### src/rtl/uart_pkg.sv
// Shared UART definitions used by the TX scheduler and the baud-tick divider.
// Contents:
//   state_t   - frame sequencer states (IDLE, START, DATA, PARITY, STOP)
//   CLK_HZ    - system clock frequency
//   BAUD_9600 - default line rate
//   UART_BITS - data bits per frame
//   baud_div  - clk_in cycles per bit for a given clock and baud rate
package uart_pkg;

  typedef enum logic [2:0] {
    IDLE,
    START,
    DATA,
    PARITY,
    STOP
  } state_t;

  localparam int CLK_HZ    = 50_000_000;
  localparam int BAUD_9600 = 9600;
  localparam int UART_BITS = 8;

  function automatic int baud_div(input int clk, input int baud);
    return clk / baud;
  endfunction

endpackage

### src/rtl/uart_baud_tick.sv
// Bit-period divider. The counter runs 0..DIV-1, and tick is high for the one
// cycle the counter sits at DIV-1. Holding clr parks the counter at 0, so the
// first tick after clr drops arrives exactly DIV cycles later.
// Ports:
//   clk_in - system clock
//   rst_n  - synchronous active-low reset
//   clr    - synchronous clear, holds the counter at 0
//   tick   - one-cycle pulse marking the end of a bit period
module uart_baud_tick #(
  parameter int DIV = 5208
) (
  input  logic clk_in,
  input  logic rst_n,
  input  logic clr,
  output logic tick
);

  localparam int W = (DIV > 1) ? $clog2(DIV) : 1;
  localparam logic [W-1:0] LAST = W'(DIV - 1);

  logic [W-1:0] cnt;

  always_ff @(posedge clk_in) begin
    if (!rst_n || clr) begin
      cnt <= '0;
    end else if (cnt == LAST) begin
      cnt <= '0;
    end else begin
      cnt <= cnt + W'(1);
    end
  end

  assign tick = (cnt == LAST);

endmodule

### src/rtl/uart_tx_sched.sv
// Round-robin scheduler that shares one UART TX line between N_REQ byte
// requesters and serialises each granted byte as start + 8 data (LSB first)
// + optional even parity + STOP_BITS stop bits. All bit timing comes from a
// baud divider that is held cleared while idle, so every frame starts with
// a full-length start bit.
// Optional build macro: UART_TX_SCHED_PARITY_EN adds an even-parity bit
// between data bit 7 and the stop bit(s).
// Ports:
//   clk_in - system clock
//   rst_n  - synchronous active-low reset (aborts any frame in progress)
//   req    - per-requester byte-ready levels
//   data   - requester i's byte in data[8i+7:8i]
//   gnt    - one-hot, one-cycle pulse when a byte is captured
//   tx     - serial line, idle high
//   busy   - high while a frame is in progress
//   cur_id - requester being (or last) transmitted
module uart_tx_sched
  import uart_pkg::*;
#(
  parameter int N_REQ     = 2,
  parameter int BAUD_DIV  = baud_div(CLK_HZ, BAUD_9600),
  parameter int STOP_BITS = 1
) (
  input  logic                       clk_in,
  input  logic                       rst_n,
  input  logic [N_REQ-1:0]           req,
  input  logic [8*N_REQ-1:0]         data,
  output logic [N_REQ-1:0]           gnt,
  output logic                       tx,
  output logic                       busy,
  output logic [$clog2(N_REQ)-1:0]   cur_id
);

  localparam int ID_W = $clog2(N_REQ);

  state_t              state;
  logic [ID_W-1:0]     last;
  logic [ID_W-1:0]     sel;
  logic [ID_W-1:0]     cand;
  logic                found;
  logic [7:0]          sel_byte;
  logic [7:0]          shift;
  logic [2:0]          bit_idx;
  logic                stop_cnt;
  logic                tick;
`ifdef UART_TX_SCHED_PARITY_EN
  logic                par_bit;
`endif

  // Divider only runs while a frame is being sent.
  uart_baud_tick #(.DIV(BAUD_DIV)) u_tick (
    .clk_in (clk_in),
    .rst_n  (rst_n),
    .clr    (state == IDLE),
    .tick   (tick)
  );

  // Round-robin pick: first set req bit searching upward from last+1.
  // NOTE: every always_comb output gets a default before the loop so no latch is inferred.
  always_comb begin
    sel   = last;
    cand  = last;
    found = 1'b0;
    for (int k = 1; k <= N_REQ; k++) begin
      cand = ID_W'((int'(last) + k) % N_REQ);
      if (!found && req[cand]) begin
        sel   = cand;
        found = 1'b1;
      end
    end
  end

  always_comb begin
    sel_byte = data[7:0];
    for (int i = 0; i < N_REQ; i++) begin
      if (sel == ID_W'(i)) sel_byte = data[i*8 +: 8];
    end
  end

  // NOTE: sequential state uses non-blocking assignments only, so every register sees pre-edge values.
  always_ff @(posedge clk_in) begin
    if (!rst_n) begin
      state    <= IDLE;
      last     <= ID_W'(N_REQ - 1);
      gnt      <= '0;
      tx       <= 1'b1;
      busy     <= 1'b0;
      cur_id   <= '0;
      shift    <= '0;
      bit_idx  <= '0;
      stop_cnt <= 1'b0;
`ifdef UART_TX_SCHED_PARITY_EN
      par_bit  <= 1'b0;
`endif
    end else begin
      gnt <= '0;
      case (state)
        IDLE: begin
          if (|req) begin
            gnt     <= N_REQ'(1) << sel;
            shift   <= sel_byte;
            cur_id  <= sel;
            last    <= sel;
            busy    <= 1'b1;
            tx      <= 1'b0;
            state   <= START;
`ifdef UART_TX_SCHED_PARITY_EN
            par_bit <= ^sel_byte;
`endif
          end
        end
        START: begin
          if (tick) begin
            tx      <= shift[0];
            bit_idx <= '0;
            state   <= DATA;
          end
        end
        DATA: begin
          if (tick) begin
            if (bit_idx != 3'(UART_BITS - 1)) begin
              // shift[1] is the bit that lands in shift[0] after this shift.
              shift   <= shift >> 1;
              tx      <= shift[1];
              bit_idx <= bit_idx + 3'd1;
            end else begin
`ifdef UART_TX_SCHED_PARITY_EN
              tx       <= par_bit;
              state    <= PARITY;
`else
              tx       <= 1'b1;
              stop_cnt <= 1'b0;
              state    <= STOP;
`endif
            end
          end
        end
`ifdef UART_TX_SCHED_PARITY_EN
        PARITY: begin
          if (tick) begin
            tx       <= 1'b1;
            stop_cnt <= 1'b0;
            state    <= STOP;
          end
        end
`endif
        STOP: begin
          if (tick) begin
            if (stop_cnt == 1'(STOP_BITS - 1)) begin
              busy  <= 1'b0;
              state <= IDLE;
            end else begin
              stop_cnt <= stop_cnt + 1'b1;
            end
          end
        end
        default: state <= IDLE;
      endcase
    end
  end

endmodule

### config.mk
export PLATFORM = ihp-sg13g2
export DESIGN_NAME = uart_tx_sched
export DESIGN_NICKNAME = d
export VERILOG_FILES = /design/src/rtl/uart_pkg.sv /design/src/rtl/uart_baud_tick.sv /design/src/rtl/uart_tx_sched.sv
export SDC_FILE = /design/constraint.sdc
export NUM_CORES = 1
export LEC_CHECK = 0
export BUFFER_PORTS_ARGS = -buffer_cell sg13g2_buf_1
export CAP_MARGIN = 20
export CORE_MARGIN = 25
export CORE_UTILIZATION = 55
export CTS_CLUSTER_DIAMETER = 120
export DETAILED_ROUTE_END_ITERATION = 10
export PLACE_DENSITY = 0.78
export SYNTH_ARGS = -nofsm -noshare
export SYNTH_HDL_FRONTEND = slang
export SYNTH_SLANG_ARGS = --single-unit
### constraint.sdc
create_clock -name clk_in -period 2 [get_ports clk_in]
set_clock_uncertainty 0.1 [all_clocks]
set_input_delay 0.3 -clock clk_in [delete_from_list [all_inputs] [get_ports clk_in]]
set_output_delay 0.3 -clock clk_in [all_outputs]
set_load 0.005 [all_outputs]
==> flow_summary.ini, run 1 <==
[run_status]
outcome = completed

[floorplanning]
die_height_um = 128
initial_utilization_pct = 57.0
dieArea_um2 = 16300
rows = 20
io_pins = 25
core_um2 = 5810
n_tap_cell = 0
die_x_um = 128

[worst_setup_path]
worstPathRequired_ps = 2000
timing.rr.end = shift[0]
cp_cell_sequence = nand4_1 -> nor4_2 -> nand4_1 -> nand2_2 -> mux2_1
worstSetupPathType = reg -> reg
cp.arrival_ps = 1490
max_stage_delay_ps = 260
cp_max_fo = 7
crit_path_frequent_cell = nand4_1
reg2reg_depth = 5
endpoint_kind = flop
worst-path-buf-inv = 0
r2r-start = u_tick.cnt[0]
cpLargestDelayFamily = simple AND/OR/NAND/NOR gates
r2r_slack_ps = 510
slowest_stage = nand4_1
cp-start-kind = flop

[clock_tree]
h-tree-depth = 3
clock_latency_ps = 220
clkSinkCount = 33
cts_resized = 0
cts_tree = built
cts_hold_buffers = 0
cts_setup_buffers = 0
path_clk_slew_ps = 40
ctsLongestPathBuffers = 2
numCtsBuffers = 9
cts-root-buf = buf_4

[sta]
slew_violations = 0
grt_setup_unrepaired = false
hold_viol = 0
fmax_ghz = 0.671
setup_tns_ps = 0
slew_headroom_pct = 86.3
drv_fanout = 0
fin_crit_ps = 1490
setup_violations = 0
fin_crit_sh_pct = 74.5
worst_pin_slew_ps = 342

[synthesis]
synth-seq-cells = 33
yosys.area.top_type = dfrbpq_1
synth.most_common_cell = dfrbpq_1
synthCells = 205
synthDistinctLibCells = 27
synthTopCellsByCount = 33 x dfrbpq_1, 22 x inv_1, 22 x nor2_1, 17 x a21oi_1
ys.flop_type = dfrbpq_1
yosys_warnings = 1
netlist.area_leader.share_pct = 48.8
synth_area_leaders = dfrbpq_1 49%, mux2_1 8.2%, nor2_1 4.8%, a21oi_1 4.7%, o21ai_1 4.1%
syn_avg_cell_area_um2 = 16.2
synth_area_um2 = 3310
yosysSeqAreaShare_pct = 48.8

[routing]
drt-metal2-wl_um = 2530
route.metal3.wl_um = 2420
drt_iter0_drc = 59
firstDrtPassIters = 6
drtAntennaViolNets = 0
wirelength_um = 5060
routed_via_density = 5.38
drcViolationCount = 0
vias = 1486
detail_route.wl_per_cell_um = 18.3
metal4_length_um = 116

[layout]
layout.nets = 291
drive_above_1_share_pct = 5.07
synthToLayoutAreaGrowth_pct = 17.1
antennaDiodeCount = 0
fillerInstances = 313
seq_area_um2 = 1620
multi_input_area_um2 = 1510

[hold_path]
hold_end = bit_idx[2]
hold_class = reg -> reg
hold_depth = 2
min-delay-start = bit_idx[2]

[pwr]
ir_drop_uv = 4650
p_total_mw = 1.38
p_per_area_nw_per_um2 = 357
p_leak_nw = 131

[global_route]
grt_first_pass_wirelength_um = 8320
grt_usage_pct = 4.67
grt_overflow = 0
grt_pass1_vias = 1510
antenna_found_initial = 0
grt_start_max_net_pins = 9

[placed_design]
hpwl_um = 3990
place_congestion = 0.492
port_buffers = 24

[run]
drv_cap = 0
-- worst min-delay path, cell delays in order (launching register included) --
cell	delay [ps]
dfrbpq_1	180
inv_1	30
a21oi_1	50
-- state kept, by name, indices dropped and copies added, names as in the netlist --
signal      flops
bit_idx         3
busy            1
cur_id          1
gnt             2
last            1
shift           8
state           3
tx              1
u_tick.cnt     13
-- per-layer routing --
layer / global-route usage (%) / share of wire (%)
Metal5: 0 / 0
Metal4: 0 / 2.3
Metal3: 7.92 / 48
Metal2: 11.1 / 50
-- how the worst max path moves through the flow --
| stage | cells after the start | startpoint | end | slack, ps |
|---|---|---|---|---|
| global placement | 6 | u_tick.cnt[0] | u_tick.cnt[4] | 580 |
| CTS | 6 | u_tick.cnt[2] | u_tick.cnt[10] | 520 |
| finish | 5 | u_tick.cnt[0] | shift[0] | 510 |
| global route | 6 | u_tick.cnt[0] | u_tick.cnt[10] | 330 |
| floorplan | 5 | u_tick.cnt[0] | shift[0] | 720 |
| detailed placement | 6 | u_tick.cnt[0] | u_tick.cnt[10] | 530 |
-- cells in the final DEF, fill, tap and decap left out, drive strengths merged --
cell type and count:
nor3 4, tiehi 33, buf 40, nand3 4, a21oi 17, a22oi 1
a221oi 1, nand3b 4, and2 8, xor2 7, nand4 9, nor4 2
mux2 15, inv 29, xnor2 6, o21ai 15, nand2b 6, or2 1
or3 1, dfrbpq 33, nand2 13, nor2 22, and4 1, nor2b 4
-- per-stage QoR --
stage | std cells | worst slack [ps] | hold slack, ps | util, % | instance area, um^2
2_1_floorplan | 237 | 725 | 166 | - | 3540
3_3_place_gp | 260 | 576 | 179 | 63.9 | 3710
3_5_place_dp | 260 | 529 | 184 | 63.9 | 3710
4_1_cts | 276 | 519 | 197 | 66.8 | 3880
5_1_grt | 276 | 335 | 221 | 66.8 | 3880
6_report | 276 | 509 | 196 | 66.8 | 3880
-- cell type report --
| class | instances | area share [%] |
|---|---|---|
| sequential | 33 | 41.7 |
| tie | 33 | 6.18 |
| clock buffer | 9 | 3.37 |
| timing repair buffer | 31 | 5.80 |
| multi-input combinational | 141 | 38.9 |
| inverter | 22 | 3.09 |
| clock inverter | 7 | 0.983 |
-- power by group --
| group | internal (mW) | switching [mW] |
|---|---|---|
| combinational | 0.0547 | 0.0574 |
| clock | 0.175 | 0.160 |
| sequential | 0.927 | 0.0110 |
| total | 1.16 | 0.228 |
-- cells by family (layout without fill, tap and decap cells) --
logic type,after synthesis,after routing,share of synthesized area (%)
simple gates,79,79,22.1
compound gates,34,34,9.53
flops,33,33,48.8
buf+inv,30,69,5.42
mux,15,15,8.22
xor+xnor,13,13,5.70
other cells,1,33,0.219
Power figures use the tool's default switching activity.
==> inputs of run 2 (changes only) <==
Settings changed: ABC_AREA from default to 1, CORE_UTILIZATION 55 to 52.
Clock period 2 ns to 1.21 ns, I/O delays scaled along.
==> flow_summary.ini, run 2 <==
[layout]
seq_area_um2 = 1620
multi_input_area_um2 = 1490
final_cell_area_um2 = 4330
layout_commonest_cell = buf_1
top_regs = u_tick.cnt (13), shift (8)
fin_cells = 347
max_flop_register = u_tick.cnt
largest_register_ffs = 13
drive_above_1_share_pct = 18.7
most-common-layout-cells = 69 x buf_1, 36 x inv_1, 33 x tiehi
antennaDiodeCount = 0
fillerInstances = 291
layout.nets = 362
synthToLayoutAreaGrowth_pct = 36.0

[placed_design]
hpwl_um = 4400
dp_cells = 323
port_buffers = 24
place_area_um2 = 3900
pre_cts_slack_ps = -100
place_congestion = 0.490

[synthesis]
yosys_warnings = 1
synthCells = 225
synth_area_leaders = dfrbpq_1 51%, nor2_1 7.7%, a21oi_1 7.1%, nand2_1 7.1%, inv_1 5.5%
ys.flop_type = dfrbpq_1
synthDistinctLibCells = 22
yosysSeqAreaShare_pct = 50.8
syn_avg_cell_area_um2 = 14.2
yosys.area.top_type = dfrbpq_1
netlist.area_leader.share_pct = 50.8
synth_area_um2 = 3180
synth.most_common_cell = nor2_1
synthTopCellsByCount = 34 x nor2_1, 33 x dfrbpq_1, 32 x inv_1, 31 x nand2_1, 25 x a21oi_1
synth-seq-cells = 33

[floorplanning]
core_um2 = 5880
dieArea_um2 = 16400
rows = 20
n_tap_cell = 0
die_height_um = 128
initial_utilization_pct = 54.2
die_x_um = 128
io_pins = 25

[run_status]
outcome = finished with violations
violations = negative setup slack

[worst_setup_path]
cp_cell_sequence = nand3_1 -> nor3_2 -> nand4_1 -> buf_2 -> nor3_2 -> nand3_1 -> buf_1 -> nor2b_1
worst-path-buf-inv = 2
endpoint_kind = flop
worstSetupPathType = reg -> reg
slowest_stage = dfrbpq_1
r2r_slack_ps = -120
worstPathRequired_ps = 1220
cp-start-kind = flop
cp_max_fo = 3
max_stage_delay_ps = 190
cp.arrival_ps = 1330
cpLargestDelayFamily = simple AND/OR/NAND/NOR gates

[clock_tree]
cts_tree = built
numCtsBuffers = 9
clkSinkCount = 33
clock_latency_ps = 220
cts-root-buf = buf_4
h-tree-depth = 3
path_clk_slew_ps = 40
cts_hold_buffers = 0
ctsLongestPathBuffers = 2

[sta]
hold_viol = 0
slew_headroom_pct = 93.1
grt_setup_unrepaired = true
fin_crit_ps = 1330
setup_violations = 20
slew_violations = 0
setup_tns_ps = -1770
drv_fanout = 0
fmax_ghz = 0.753
holdWs_ps = 166
worst_pin_slew_ps = 174
setup_ws_ps = -119
fin_crit_sh_pct = 110

[run]
drv_cap = 0

[global_route]
grt_pass1_vias = 1642
grt_overflow = 0
grt_usage_pct = 5.09
antenna_found_initial = 0
grt_first_pass_wirelength_um = 9190
grt_start_max_net_pins = 9

[routing]
drtAntennaViolNets = 0
wirelength_um = 6000
drt_iter0_drc = 127
vias = 1677
route.metal3.wl_um = 2190
detail_route.wl_per_cell_um = 17.3
firstDrtPassIters = 4
drt-metal2-wl_um = 3570
drcViolationCount = 0
metal4_length_um = 237
routed_via_density = 4.83

[pwr]
ir_drop_uv = 11000
p_per_area_nw_per_um2 = 698
p_leak_nw = 116

[hold_path]
hold_class = in -> reg
run 2: cell count changes after synthesis, moves of 8 or more:
cell / delta
and2_1: -8
inv_1: +10
nor3_1: +12
nand2_1: +20
mux2_1: -14
nor2_1: +12
a21oi_1: +8
run 2: cell type report:
| class | count | area share [%] |
|---|---|---|
| flip-flops and latches | 33 | 37.4 |
| multi-input cells | 154 | 34.4 |
| repair buffers | 79 | 14.6 |
| tie cells | 33 | 5.53 |
| inverters | 32 | 4.15 |
| clock buffers | 9 | 3.02 |
| clock inverters | 7 | 0.880 |
run 2: power by group:
part           internal [mW]  switching (mW)
sequential              1.68          0.0516
clock                  0.289           0.271
combinational          0.318           0.416
run 2: path summary, 6_finish.rpt:
check / end / startpoint / depth (start not counted)
min reg2reg: shift[4] / shift[4] / 2
min: last / rst_n / 3
max reg2reg: u_tick.cnt[11] / u_tick.cnt[2] / 8
max: u_tick.cnt[11] / u_tick.cnt[2] / 8
run 2: logic make-up after synthesis:
| group | after synthesis | synth area share [%] |
|---|---|---|
| muxes | 1 | 0.570 |
| other | 1 | 0.228 |
| AOI/OAI and AO/OA | 38 | 11.2 |
| and+or+nand+nor | 115 | 29.9 |
| DFF | 33 | 50.8 |
| buffers and inverters | 37 | 7.35 |
run 2: per-layer routing:
layer   GRT usage (%)  vias to the layer above  share of wire [%]
Metal4              0                        0                3.9
Metal3           7.22                       41                 36
Metal2           14.0                      685                 60
Metal5              0                        -                  0
Metal1              -                      951                  -
run 2: timing repair:
item                       4_1_cts  5_1_grt
setup buffers                    3        7
gates resized for setup         15       26
setup endpoints to repair       20       28
pin swaps                        5       13
run 2: worst reg2reg max path: cells and delay by family (launching register included):
kind	cells	stage delay, ps
buffers and inverters	2	210
flip-flops	1	190
AND/OR/NAND/NOR	6	730
run 2: stage by stage:
stage | power, mW | utilization, %
after CTS | 2.98 | 70.5
after global routing | 3.18 | 73.7
after detailed placement | 2.39 | 66.3
final | 3.02 | 73.7
after global placement | 2.37 | 66.3
after floorplan | 2.18 | -
